==> config.mk <==
export PLATFORM = ihp-sg13g2
export DESIGN_NAME = user_irq_router
export DESIGN_NICKNAME = d
export VERILOG_FILES = /design/src/rtl/user_irq_router_pkg.sv /design/src/rtl/irq_sample_stage.sv /design/src/rtl/user_irq_router.sv
export SDC_FILE = /design/constraint.sdc
export NUM_CORES = 1
export LEC_CHECK = 0
export ABC_AREA = 1
export BUFFER_PORTS_ARGS = -buffer_cell sg13g2_buf_2
export CAP_MARGIN = 40
export CORE_UTILIZATION = 45
export DETAILED_ROUTE_END_ITERATION = 10
export GPL_ROUTABILITY_DRIVEN = 0
export PLACE_DENSITY = 0.67
export SLEW_MARGIN = 5
export SYNTH_ARGS = -nofsm -noshare
export SYNTH_HDL_FRONTEND = slang
export SYNTH_SLANG_ARGS = --single-unit
==> constraint.sdc <==
create_clock -name ALCLK -period 2.09 [get_ports ALCLK]
set_input_delay 0.1045 -clock ALCLK [delete_from_list [all_inputs] [get_ports ALCLK]]
set_output_delay 0.1045 -clock ALCLK [all_outputs]
set_load 0.01 [all_outputs]
==> src/rtl/user_irq_router_pkg.sv <==
// Shared types and constants for the user-project interrupt router.
// Build option: IRQ_SYNC_EN selects 2-flop input synchronizers.
package user_irq_router_pkg;

    typedef enum logic {
        ST_ACTIVE = 1'b0,
        ST_GUARD  = 1'b1
    } rtr_state_t;

    localparam int GUARD_CNT_W = 8;

endpackage

==> src/rtl/irq_sample_stage.sv <==
// Input sampling stage: one register, or a 2-flop synchronizer when
// IRQ_SYNC_EN is defined (projects on clocks unrelated to ALCLK).
module irq_sample_stage #(
    parameter int pWIDTH = 1
) (
    input  logic              clk_i,
    input  logic              rst_i,
    input  logic [pWIDTH-1:0] d_i,
    output logic [pWIDTH-1:0] q_o
);

    logic [pWIDTH-1:0] samp_q;

`ifdef IRQ_SYNC_EN
    logic [pWIDTH-1:0] meta_q;

    always_ff @(posedge clk_i or posedge rst_i) begin
        if (rst_i) begin
            meta_q <= '0;
            samp_q <= '0;
        end else begin
            meta_q <= d_i;
            samp_q <= meta_q;
        end
    end
`else
    always_ff @(posedge clk_i or posedge rst_i) begin
        if (rst_i) begin
            samp_q <= '0;
        end else begin
            samp_q <= d_i;
        end
    end
`endif

    assign q_o = samp_q;

endmodule

==> src/rtl/user_irq_router.sv <==
// Routes one user project's hi-pri request and IRQ vector to the host,
// with a guarded switch sequence. Build option: IRQ_SYNC_EN.
module user_irq_router
    import user_irq_router_pkg::*;
#(
    parameter int         pNUM_PRJ       = 4,
    parameter int         pIRQ_WIDTH     = 1,
    parameter int         pGUARD_CYC     = 4,
    parameter logic [7:0] pIRQ_EDGE_MASK = 8'b0,
    localparam int        SEL_W          = $clog2(pNUM_PRJ)
) (
    input  logic                           ALCLK,
    input  logic                           ARESET,
    input  logic [SEL_W-1:0]               USER_PRJ_SEL,
    input  logic [pNUM_PRJ-1:0]            hi_pri_req_i,
    input  logic [pNUM_PRJ*pIRQ_WIDTH-1:0] user_irq_i,
    output logic                           hi_pri_req_o,
    output logic [pIRQ_WIDTH-1:0]          user_irq_o,
    output logic [SEL_W-1:0]               sel_active,
    output logic                           switching
);

    localparam int IRQ_BITS = pNUM_PRJ * pIRQ_WIDTH;
    localparam int NB       = pNUM_PRJ + IRQ_BITS;
    localparam logic [GUARD_CNT_W-1:0] RELOAD = GUARD_CNT_W'(pGUARD_CYC - 1);
    localparam logic [pIRQ_WIDTH-1:0]  EDGE_M = pIRQ_EDGE_MASK[pIRQ_WIDTH-1:0];

    logic [NB-1:0]                samp;
    logic [pNUM_PRJ-1:0]          hi_samp;
    logic [IRQ_BITS-1:0]          irq_samp;
    logic [IRQ_BITS-1:0]          prev_q;
    logic [SEL_W-1:0]             sel_req_q;
    rtr_state_t                   state_q, state_d;
    logic [SEL_W-1:0]             target_q, target_d;
    logic [SEL_W-1:0]             sel_active_q, sel_active_d;
    logic [GUARD_CNT_W-1:0]       cnt_q, cnt_d;
    logic                         hi_o_q, hi_o_d;
    logic [pIRQ_WIDTH-1:0]        irq_o_q, irq_o_d;
    logic                         req_ok;
    logic                         hi_sel;
    logic [pIRQ_WIDTH-1:0]        irq_sel, prev_sel;

    irq_sample_stage #(
        .pWIDTH (NB)
    ) u_samp (
        .clk_i (ALCLK),
        .rst_i (ARESET),
        .d_i   ({user_irq_i, hi_pri_req_i}),
        .q_o   (samp)
    );

    assign hi_samp  = samp[pNUM_PRJ-1:0];
    assign irq_samp = samp[NB-1:pNUM_PRJ];
    assign req_ok   = {1'b0, sel_req_q} < (SEL_W+1)'(pNUM_PRJ);

    always_comb begin
        state_d      = state_q;
        target_d     = target_q;
        cnt_d        = cnt_q;
        sel_active_d = sel_active_q;
        unique case (state_q)
            ST_ACTIVE: begin
                if (req_ok && sel_req_q != sel_active_q) begin
                    state_d  = ST_GUARD;
                    target_d = sel_req_q;
                    cnt_d    = RELOAD;
                end
            end
            ST_GUARD: begin
                // Any new target restarts the full guard, even the old one
                if (req_ok && sel_req_q != target_q) begin
                    target_d = sel_req_q;
                    cnt_d    = RELOAD;
                end else if (cnt_q == '0) begin
                    sel_active_d = target_q;
                    state_d      = ST_ACTIVE;
                end else begin
                    cnt_d = cnt_q - GUARD_CNT_W'(1);
                end
            end
            default: state_d = ST_ACTIVE;
        endcase
    end

    always_comb begin
        hi_sel   = 1'b0;
        irq_sel  = '0;
        prev_sel = '0;
        for (int p = 0; p < pNUM_PRJ; p++) begin
            if (sel_active_d == SEL_W'(p)) begin
                hi_sel   = hi_samp[p];
                irq_sel  = irq_samp[p*pIRQ_WIDTH +: pIRQ_WIDTH];
                prev_sel = prev_q[p*pIRQ_WIDTH +: pIRQ_WIDTH];
            end
        end
    end

    // Outputs are forced low for exactly as long as switching is high
    always_comb begin
        hi_o_d  = 1'b0;
        irq_o_d = '0;
        if (state_d == ST_ACTIVE) begin
            hi_o_d  = hi_sel;
            irq_o_d = irq_sel & ~(prev_sel & EDGE_M);
        end
    end

    always_ff @(posedge ALCLK or posedge ARESET) begin
        if (ARESET) begin
            prev_q       <= '0;
            sel_req_q    <= '0;
            state_q      <= ST_ACTIVE;
            target_q     <= '0;
            sel_active_q <= '0;
            cnt_q        <= '0;
            hi_o_q       <= 1'b0;
            irq_o_q      <= '0;
        end else begin
            prev_q       <= irq_samp;
            sel_req_q    <= USER_PRJ_SEL;
            state_q      <= state_d;
            target_q     <= target_d;
            sel_active_q <= sel_active_d;
            cnt_q        <= cnt_d;
            hi_o_q       <= hi_o_d;
            irq_o_q      <= irq_o_d;
        end
    end

    assign hi_pri_req_o = hi_o_q;
    assign user_irq_o   = irq_o_q;
    assign sel_active   = sel_active_q;
    assign switching    = (state_q == ST_GUARD);

endmodule

Word level (Yosys, flattened, before mapping) --
Cells that the tools add are included.
Storage, ports and cells: register bits 25, bits in latches 0, RAM bits 0, bits in read-only memories 0, bits of input ports 12, output and inout bits 5, logic and storage cells 46, memories kept 0
Operators by class: add/subtract/negate cells 1, multipliers 0, divide/modulo/power cells 0, $lt $le $gt $ge 0, equality and inequality tests 8, shifts and indexed selects 0, multiplexer cells 24, bitwise operators 1, reductions and logical operators 4
Operators with widths (number):
- 2-to-1 mux 8 bit | 3
- one-hot mux 8 bit (2 select lines) | 1
- 2-to-1 mux 1 bit | 13
- 2-to-1 mux 2 bit | 5
- logical NOT 8 bit | 1
- subtractor 8 x 1 -> 8 bit, second input constant | 1
- equality test 2 bit, second input constant | 2
- inequality test 2 bit | 2
- one-hot mux 2 bit (2 select lines) | 1
- AND reduction 2 bit | 2
- inequality test 3 bit, second input constant | 1
- equality test 2 x 1 -> 1 bit, second input constant | 1
- logical NOT 2 bit | 1
- inequality test 2 x 1 -> 1 bit, second input constant | 1
- inequality test 2 bit, second input constant | 1
- one-hot mux 1 bit (2 select lines) | 1
- NOT 1 bit | 1

Depth between registers and ports, before layout --
Gate-level depths: netlist (run 1).
depth in word-level cells 10, mapped depth 11, gate-level depth less buffers 10

Cells and area by module --
Synthesis (run 1) repeated with hierarchy kept, for this count alone.
Second synthesis, totals: cells, all modules 113, area, all modules 1981.3 sq um
Modules (own cells, without submodules):
- user_irq_router | instances 1, cells each 104, area an instance 1582.1 sq um, seq. area each 832.8 sq um
- irq_sample_stage | instances 1, cells each 9, area an instance 399.2 sq um, seq. area each 391.9 sq um

Worst setup path after synthesis (run 1) --
No wires, ideal clock.
path type reg2reg, from register cnt_q[0], to register cnt_q[6], setup time 0.119 ns, arrival 1.056 ns, required time 1.971 ns, setup slack 0.915 ns, cell stages (with the launch flop) 9, buffers on the path 0, clock period less this slack 1.175 ns, cell sequence dfrbpq_1 -> nor2_2 -> nand4_1 -> nor3_2 -> nand2_2 -> nand2_2 -> nor2_2 -> and2_1 -> a21o_1
Between the ends: word-level cells in the longest chain between the ends 4, elaborated cells between the ends (all ways) 7, those cells by class 1 x add/sub; 1 x eq/ne; 3 x mux; 2 x reduce/logical
RTL lines:
- start: declaration | line user_irq_router.sv:36 | logic [GUARD_CNT_W-1:0] cnt_q, cnt_d;
- start signal: assignment | line user_irq_router.sv:124 | cnt_q <= cnt_d;
- subtractor 8 x 1 -> 8 bit | line user_irq_router.sv:78 | cnt_d = cnt_q - GUARD_CNT_W'(1);
- 2-to-1 mux 8 bit | line user_irq_router.sv:74 | end else if (cnt_q == '0) begin
- 2-to-1 mux 8 bit | line user_irq_router.sv:71 | if (req_ok && sel_req_q != target_q) begin
- one-hot mux 8 bit (2 select lines) | line user_irq_router.sv:61 | unique case (state_q)
Several ways; a longest one is shown, not always the timed one. The select of a mux whose other input is x is not followed. A chain may end at the register's enable or synchronous reset.

Final worst setup path (run 1) --
from register sel_req_q[0], to register cnt_q[6]
Between the ends: word-level cells in the longest chain between the ends 3, elaborated cells between the ends (all ways) 7, those cells by class 4 x eq/ne; 2 x mux; 1 x reduce/logical
RTL lines:
- start: declaration | line user_irq_router.sv:32 | logic [SEL_W-1:0] sel_req_q;
- start signal: assignment | line user_irq_router.sv:111 | sel_req_q <= '0;
- start signal: assignment | line user_irq_router.sv:120 | sel_req_q <= USER_PRJ_SEL;
- inequality test 2 bit (on tied branches) | line user_irq_router.sv:71, user_irq_router.sv:63
- 2-to-1 mux 8 bit, or another cell as far along | line user_irq_router.sv:71
- one-hot mux 8 bit (2 select lines) or AND reduction 2 bit (tied branches)
Several ways; a longest one is shown, not always the timed one.

==> results of run 1 <==
==> registers in the layout, summed over array words and instances, names as in the netlist <==
| name | flops |
|---|---|
| cnt_q | 8 |
| u_samp.q_o | 8 |
| sel_active | 2 |
| sel_req_q | 2 |
| target_q | 2 |
| hi_pri_req_o | 1 |
| switching | 1 |
| user_irq_o | 1 |
==> layer usage <==
| metal | routed length, µm | GRT usage [%] |
|---|---|---|
| Metal3 | 1330 | 7.22 |
| Metal2 | 1730 | 12.6 |
| Metal5 | 0 | 0 |
| Metal4 | 19 | 0 |
==> through the flow <==
stage | area (µm²) | hold slack [ns] | total power, µW | std cells | utilization (%)
after detailed placement | 2120 | 0.196 | 752 | 127 | 50.1
after global routing | 2340 | 0.131 | 935 | 145 | 55.4
after global placement | 2120 | 0.195 | 749 | 127 | 50.1
after CTS | 2340 | 0.138 | 906 | 145 | 55.4
final | 2340 | 0.138 | 899 | 145 | 55.4
after floorplan | 1970 | 0.137 | 727 | 110 | -
==> cell usage in the layout, fill, tap and decap left out <==
cell,n
inv_2,1
nor3_1,1
nand2_2,6
dfrbpq_1,25
a22oi_1,1
nand3_1,15
nand2_1,12
inv_1,15
nand2b_1,3
buf_2,21
nor2_2,2
xnor2_1,3
nor2b_1,2
o21ai_1,10
nor2_1,5
and2_1,2
nand4_1,1
buf_1,3
dlygate4sd3_1,10
nor3_2,1
a21o_1,2
a21oi_1,4
==> final timing paths <==
| kind | from | end | cells past startpoint |
|---|---|---|---|
| min | ARESET | u_samp.q_o[5]$_DFF_PP0_ | 2 |
| max reg2reg | sel_req_q[0]$_DFF_PP0_ | cnt_q[6]$_DFFE_PP0P_ | 8 |
| min reg2reg | cnt_q[7]$_DFFE_PP0P_ | cnt_q[7]$_DFFE_PP0P_ | 1 |
| min in group ALCLK | cnt_q[7]$_DFFE_PP0P_ | cnt_q[7]$_DFFE_PP0P_ | 1 |
| max in group asynchronous | ARESET | u_samp.q_o[6]$_DFF_PP0_ | 3 |
| max | sel_req_q[0]$_DFF_PP0_ | cnt_q[6]$_DFFE_PP0P_ | 8 |
==> power breakdown <==
group	internal (µW)	switching, µW	total [µW]
combinational	40.0	48.1	88.1
sequential	653	10.5	664
clock	52.3	95.0	147
total	745	154	899
==> logic make-up (layout without fill, tap and decap cells) <==
family          Yosys count  after routing  synth area share (%)
compound gates           17             17                  8.28
xor+xnor                  3              3                  2.21
buf+inv                  15             50                  4.78
flops                    25             25                  62.1
simple gates             50             50                  22.6
==> area by class of cell <==
type,count,area share (%)
clock inverter,3,0.697
timing repair buffer,29,14.1
multi-input combinational,70,27.9
clock buffer,5,1.94
inverter,13,3.10
sequential,25,52.3
==> critical path, delay by kind of cell (launching register included) <==
kind | cells | cell delay [ns]
compound gates | 1 | 0.10
simple gates | 6 | 1.04
flops | 1 | 0.24
xor+xnor | 1 | 0.11
==> impl_metrics.tcl, run 1 <==
set metrics [dict create \
    taps 0 \
    tns_ns 0 \
    r2r_setup_slack_ns 0.50 \
    synth_seq_cells 25 \
    critPathArrivalTime_ns 1.68 \
    avgRoutedWirePerCell_um 21.2 \
    cts.sinks 25 \
    fin_crit_sh_pct 76.2 \
    yosys-top-cells-count "dfrbpq_1 (25), nand3_1 (15), inv_1 (12), nand2_1 (12), o21ai_1 (10)" \
    grt_pass1_vias 861 \
    max-slew-margin-rel_pct 87.8 \
    finClkSkew_ns 0.00651 \
    yosysUniqueCellTypes 21 \
    syn_nets 122 \
    maxCapViolCount 0 \
    cts_max_path_buffers 2 \
    vias 816 \
    drv_slew 0 \
    grt_pass1_wl_um 5230 \
    hpwl_um 2370 \
    fillerInstances 230 \
    dieArea_mm2 0.0102 \
    cts_setup_buffers 0 \
    synth_top_cells_by_area "dfrbpq_1 (62%), nand3_1 (6.9%), o21ai_1 (4.6%)" \
    crit_required_ns 2.18 \
    drcViolationCount 0 \
    drt_iter0_markers 73 \
    status "finished clean" \
    worst_pin_slew_ns 0.307 \
    ys_seq_area_share_pct 62.1 \
    cts_tree "done" \
    rsz0062_at_grt "false" \
    vdd_drop_max_v 0.00524 \
    hold_path.class "primary input to async pin" \
    yosysWarnings 1 \
    synth_top_cell_by_area "dfrbpq_1" \
    leakage_uw 0.132 \
    htree_levels 2 \
    netlist_area_mm2 0.00197 \
    start_util_pct 46.7 \
    viasPerCell 5.63 \
    nNetsFinal 156 \
    io_pins 17 \
    worstSetupStartpointType "register" \
    slowest_stage "nor2_1" \
    overflow 0 \
    criticalPathCategory "register to register" \
    worstSetupEndpointType "register" \
    ctsResizeCount 0 \
    crit_fanout 8 \
    core_area_mm2 0.00423 \
    period_needed_ns 1.59 \
    core.rowCount 17 \
    drtAntennaViolNets 0 \
    die_h_um 101 \
    cp_common_cell "nand2_2" \
    power_density_mw_per_mm2 384 \
    seqCellArea_mm2 0.00122 \
    setup_viol 0 \
    synth_area_per_cell_um2 17.9 \
    synthCells 110 \
    fin_ws_ns 0.497 \
    yosys_most_used_dff "dfrbpq_1" \
    drv_fanout 0 \
    drive_above_1_share_pct 21.4 \
    multi_input_area_um2 653 \
    io_buffers 16 \
    synth.most_common_cell "dfrbpq_1" \
    hold_buffers 10 \
    diodes 0 \
    die_w_um 101 \
    fmax_mhz 628 \
    first_pass_iters 4 \
    dp_slack_ns 0.522 \
    path_cells "xnor2_1 > nand3_1 > nor2_1 > nand2_2 > nand2_2 > nor2_2 > and2_1 > a21o_1" \
    insertion_delay_ns 0.20 \
    grt_start_max_net_pins 9 \
    grt_antenna_before_repair 0 \
    final-hold-violation-count 0 \
    clkSlewWorstSetupHoldPaths_ns 0.07 \
    synth.top_cell.area_share_pct 62.1 \
    area_growth_pct 18.8 \
    clk_root_buffer_cell "buf_2" \
    cts_made_buffers 5 \
    totalWireLength_um 3080 \
    critPathMaxStageDelay_ns 0.30 \
    grt.total_usage_pct 4.77 \
]
Note: power is estimated with default switching activity, not from simulation.
==> run 2: changes to the inputs <==
Clock period 2.09 ns to 1.6 ns, I/O delays scaled along.
==> impl_metrics.tcl, run 2 (synthesized netlist as in run 1, its figures left out) <==
set metrics [dict create \
    status "finished clean" \
    area_growth_pct 19.1 \
    grt_start_max_net_pins 9 \
    tns_ns 0 \
    final-hold-violation-count 0 \
    cts.sinks 25 \
    vdd_drop_max_v 0.00409 \
    viasPerCell 5.91 \
    grt_pass1_wl_um 5150 \
    critPathArrivalTime_ns 1.51 \
    crit_required_ns 1.70 \
    core_area_mm2 0.00423 \
    die_w_um 101 \
    worst_pin_slew_ns 0.246 \
    max-slew-margin-rel_pct 90.2 \
    rsz0062_at_grt "false" \
    whs_ns 0.196 \
    die_h_um 101 \
    clkSlewWorstSetupHoldPaths_ns 0.07 \
    ctsResizeCount 0 \
    drtAntennaViolNets 0 \
    dieArea_mm2 0.0102 \
    core.rowCount 17 \
    insertion_delay_ns 0.20 \
    first_pass_iters 3 \
    period_needed_ns 1.41 \
    cts_max_path_buffers 2 \
    clk_root_buffer_cell "buf_2" \
    maxCapViolCount 0 \
    grt_pass1_vias 885 \
    layout_commonest_cell "dfrbpq_1" \
    cts_tree "done" \
    start_util_pct 46.7 \
    mostFrequentLayoutCells "dfrbpq_1 (25), buf_2 (21), inv_1 (15), nand3_1 (15), nand2_1 (12)" \
    setup_viol 0 \
    totalWireLength_um 3080 \
    finClkSkew_ns 0.00591 \
    drcViolationCount 0 \
    crit_fanout 8 \
    hold_path.class "primary input to async pin" \
    leakage_uw 0.130 \
    vias 863 \
    taps 0 \
    cts_setup_buffers 0 \
    io_pins 17 \
    htree_levels 2 \
    worstSetupStartpointType "register" \
    criticalPathCategory "register to register" \
    nNetsFinal 157 \
    fmax_mhz 711 \
    drive_above_1_share_pct 21.2 \
    drv_fanout 0 \
    critPathBufInv 0 \
    overflow 0 \
    path_delay_family "simple AND/OR/NAND/NOR gates" \
    drt_iter0_markers 51 \
    critPathMaxStageDelay_ns 0.24 \
    grt.total_usage_pct 4.61 \
    fin_util_pct 55.6 \
    slowest_stage "nor3_2" \
    cts_made_buffers 5 \
    grt_antenna_before_repair 0 \
    fin_crit_sh_pct 87.9 \
    diodes 0 \
    worstSetupEndpointType "register" \
    power_density_mw_per_mm2 500 \
    avgRoutedWirePerCell_um 21.1 \
    io_buffers 16 \
    drv_slew 0 \
    hpwl_um 2300 \
    path_cells "nor2_2 > nand4_1 > nor3_2 > nand2_2 > nand2_2 > nor2_2 > and2_1 > a21o_1" \
]
run 2: layout make-up:
cell class                 instances  area [µm²]
fill                             234        1880
clock buffer                       5        45.4
sequential                        25        1220
timing repair buffer              30         337
clock inverter                     3        16.3
inverter                          13        72.6
multi-input combinational         70         653
run 2: what timing repair did:
| action | CTS | global route |
|---|---|---|
| endpoints found under the setup margin | 0 | 0 |
| endpoints found under the hold margin | 10 | 0 |
| hold buffers | 10 | 0 |
run 2: path summary, 6_finish.rpt:
check | startpoint | endpoint | slack (ns) | depth (start not counted)
max | cnt_q[0]$_DFFE_PP0P_ | cnt_q[6]$_DFFE_PP0P_ | 0.19 | 8
min | ARESET | cnt_q[2]$_DFFE_PP0P_ | 0.20 | 2
max reg2reg | cnt_q[0]$_DFFE_PP0P_ | cnt_q[6]$_DFFE_PP0P_ | 0.19 | 8
min reg2reg | cnt_q[7]$_DFFE_PP0P_ | cnt_q[7]$_DFFE_PP0P_ | 0.30 | 1
max in group asynchronous | ARESET | sel_req_q[0]$_DFF_PP0_ | 1.09 | 3
min in group ALCLK | cnt_q[7]$_DFFE_PP0P_ | cnt_q[7]$_DFFE_PP0P_ | 0.30 | 1
run 2: worst register-to-register path: stages, from the launching register on:
cell and delay, ns:
dfrbpq_1 0.22, nor2_2 0.10, nand4_1 0.21, nor3_2 0.24
nand2_2 0.14, nand2_2 0.12, nor2_2 0.10, and2_1 0.09
a21o_1 0.10
run 2: where the power goes:
| group | internal, µW | switching (µW) | total [µW] |
|---|---|---|---|
| sequential | 853 | 13.7 | 867 |
| combinational | 53.0 | 63.0 | 116 |
| clock | 68.3 | 124 | 192 |
| total | 974 | 200 | 1170 |
run 2: per-layer routing:
metal	vias up	global-route usage (%)	wire length [µm]
Metal1	449	-	-
Metal2	402	12.1	1730
Metal3	12	7.02	1310
Metal4	0	0	42
Metal5	-	0	0
run 2: metrics by stage:
step | cells | setup WS (ns) | area, µm² | total power (µW)
6_report | 146 | 0.194 | 2350 | 1170
5_1_grt | 146 | 0.0845 | 2350 | 1220
4_1_cts | 146 | 0.206 | 2350 | 1180
3_5_place_dp | 128 | 0.224 | 2120 | 983
3_3_place_gp | 128 | 0.281 | 2120 | 980
2_1_floorplan | 110 | 0.425 | 1970 | 949
==> run 3: changes to the inputs <==
==> constraint.sdc (replaced) <==
create_clock -name ALCLK -period 1.6 [get_ports ALCLK]
set_input_delay 0.32 -clock ALCLK [delete_from_list [all_inputs] [get_ports ALCLK]]
set_output_delay 0.32 -clock ALCLK [all_outputs]
set_load 0.01 [all_outputs]
==> impl_metrics.tcl, run 3 (synthesized netlist as in run 1, its figures left out) <==
set metrics [dict create \
    r2r_setup_slack_ns 0.19 \
    drv_fanout 0 \
    vdd_drop_max_v 0.00286 \
    avgRoutedWirePerCell_um 21.7 \
    viasPerCell 5.71 \
    cts.sinks 25 \
    mostFrequentLayoutCells "dfrbpq_1 (25), buf_2 (21), inv_1 (15), nand3_1 (15), nand2_1 (12)" \
    fmax_mhz 711 \
    cts_made_buffers 5 \
    nNetsFinal 147 \
    hold_depth 1 \
    grt_antenna_before_repair 0 \
    area_growth_pct 10.9 \
    grt.total_usage_pct 4.42 \
    layoutNonFillerInstCount 136 \
    final-hold-violation-count 0 \
    taps 0 \
    totalWireLength_um 2950 \
    cts_setup_buffers 0 \
    vias 776 \
    start_util_pct 46.7 \
    criticalPathCategory "register to register" \
    dpl.cell_count 128 \
    clk_root_buffer_cell "buf_2" \
    reg2reg_from "cnt_q[0]$_DFFE_PP0P_" \
    overflow 0 \
    clkSlewWorstSetupHoldPaths_ns 0.07 \
    min_to "u_samp.q_o[4]$_DFF_PP0_" \
    io_buffers 16 \
    fillerInstances 256 \
    r2r_end "cnt_q[6]$_DFFE_PP0P_" \
    worstSetupStartpointType "register" \
    diodes 0 \
    post_dp_cell_area_mm2 0.00212 \
    grt_pass1_vias 828 \
    drcViolationCount 0 \
    max-slew-margin-rel_pct 90.6 \
    leakage_uw 0.134 \
    rr_worst_depth 8 \
    whs_ns 0.200 \
    cts_tree "done" \
    drtAntennaViolNets 0 \
    finClkSkew_ns 0.00752 \
    hold_path.class "primary input to register" \
    critPathArrivalTime_ns 1.49 \
    drv_slew 0 \
    dieArea_mm2 0.0102 \
    path_cells "nor2_2 > nand4_1 > nor3_2 > nand2_2 > nand2_2 > nor2_2 > and2_1 > a21o_1" \
    drt_iter0_markers 26 \
    core_area_mm2 0.00423 \
    hold_buffers 0 \
    insertion_delay_ns 0.20 \
    fin_util_pct 51.7 \
    power_density_mw_per_mm2 529 \
    grt_start_max_net_pins 9 \
    critPathMaxStageDelay_ns 0.24 \
    drive_above_1_share_pct 22.8 \
    maxCapViolCount 0 \
    tns_ns 0 \
    first_pass_iters 4 \
    rsz0062_at_grt "false" \
    crit_fanout 8 \
    grt_pass1_wl_um 5000 \
    core.rowCount 17 \
    crit_required_ns 1.69 \
    layout_commonest_cell "dfrbpq_1" \
    slowest_stage "nor3_2" \
    hpwl_um 2320 \
    setup_viol 0 \
    seqCellArea_mm2 0.00122 \
    worstHoldStart "user_irq_i[0]" \
    status "finished clean" \
    post-route-cell-area_mm2 0.00219 \
    ctsResizeCount 0 \
    cts_max_path_buffers 2 \
    die_h_um 101 \
    io_pins 17 \
    period_needed_ns 1.41 \
    worst_pin_slew_ns 0.236 \
    die_w_um 101 \
    fin_crit_sh_pct 87.8 \
    worstSetupEndpointType "register" \
    htree_levels 2 \
    multi_input_area_um2 653 \
]
## run 3: changes by cell type in the layout (fill, tap and decap cells not counted), sizes merged
cell         previous run  this run
dlygate4sd3            10         0
## run 3: worst max-delay path, delay by kind of cell (launching register included)
kind | cells | cell delay [ns]
AOI/OAI and AO/OA | 1 | 0.10
DFF | 1 | 0.21
and+or+nand+nor | 7 | 1.00
## run 3: per-stage QoR
stage / power [µW] / worst slack (ns)
6_report: 1160 / 0.194
3_3_place_gp: 979 / 0.275
2_1_floorplan: 949 / 0.425
4_1_cts: 1160 / 0.194
3_5_place_dp: 983 / 0.215
5_1_grt: 1200 / 0.0446
## run 3: final cells by class
class,count,share of cell area (%)
sequential,25,56.0
multi-input combinational,70,29.9
timing repair buffer,20,7.97
inverter,13,3.32
clock buffer,5,2.07
clock inverter,3,0.747
## run 3: per-layer routing
layer | up-vias | wire length (µm) | GRT usage [%]
Metal1 | 430 | - | -
Metal3 | 7 | 1210 | 6.67
Metal4 | 0 | 32 | 0
Metal5 | - | 0 | 0
Metal2 | 339 | 1710 | 11.7
## run 3: worst max-delay path by stage
stage	start	end	slack [ns]	cells past startpoint
global route	cnt_q[0]$_DFFE_PP0P_	cnt_q[6]$_DFFE_PP0P_	0.04	8
global placement	cnt_q[0]$_DFFE_PP0P_	cnt_q[6]$_DFFE_PP0P_	0.27	8
CTS	cnt_q[0]$_DFFE_PP0P_	cnt_q[6]$_DFFE_PP0P_	0.19	8
floorplan	cnt_q[0]$_DFFE_PP0P_	cnt_q[6]$_DFFE_PP0P_	0.43	8
finish	cnt_q[0]$_DFFE_PP0P_	cnt_q[6]$_DFFE_PP0P_	0.19	8
detailed placement	cnt_q[0]$_DFFE_PP0P_	cnt_q[6]$_DFFE_PP0P_	0.21	8
## run 3: power breakdown
part / internal (µW) / switching, µW / total [µW]
combinational: 39.9 / 60.5 / 100
sequential: 853 / 13.8 / 867
clock: 68.3 / 121 / 190
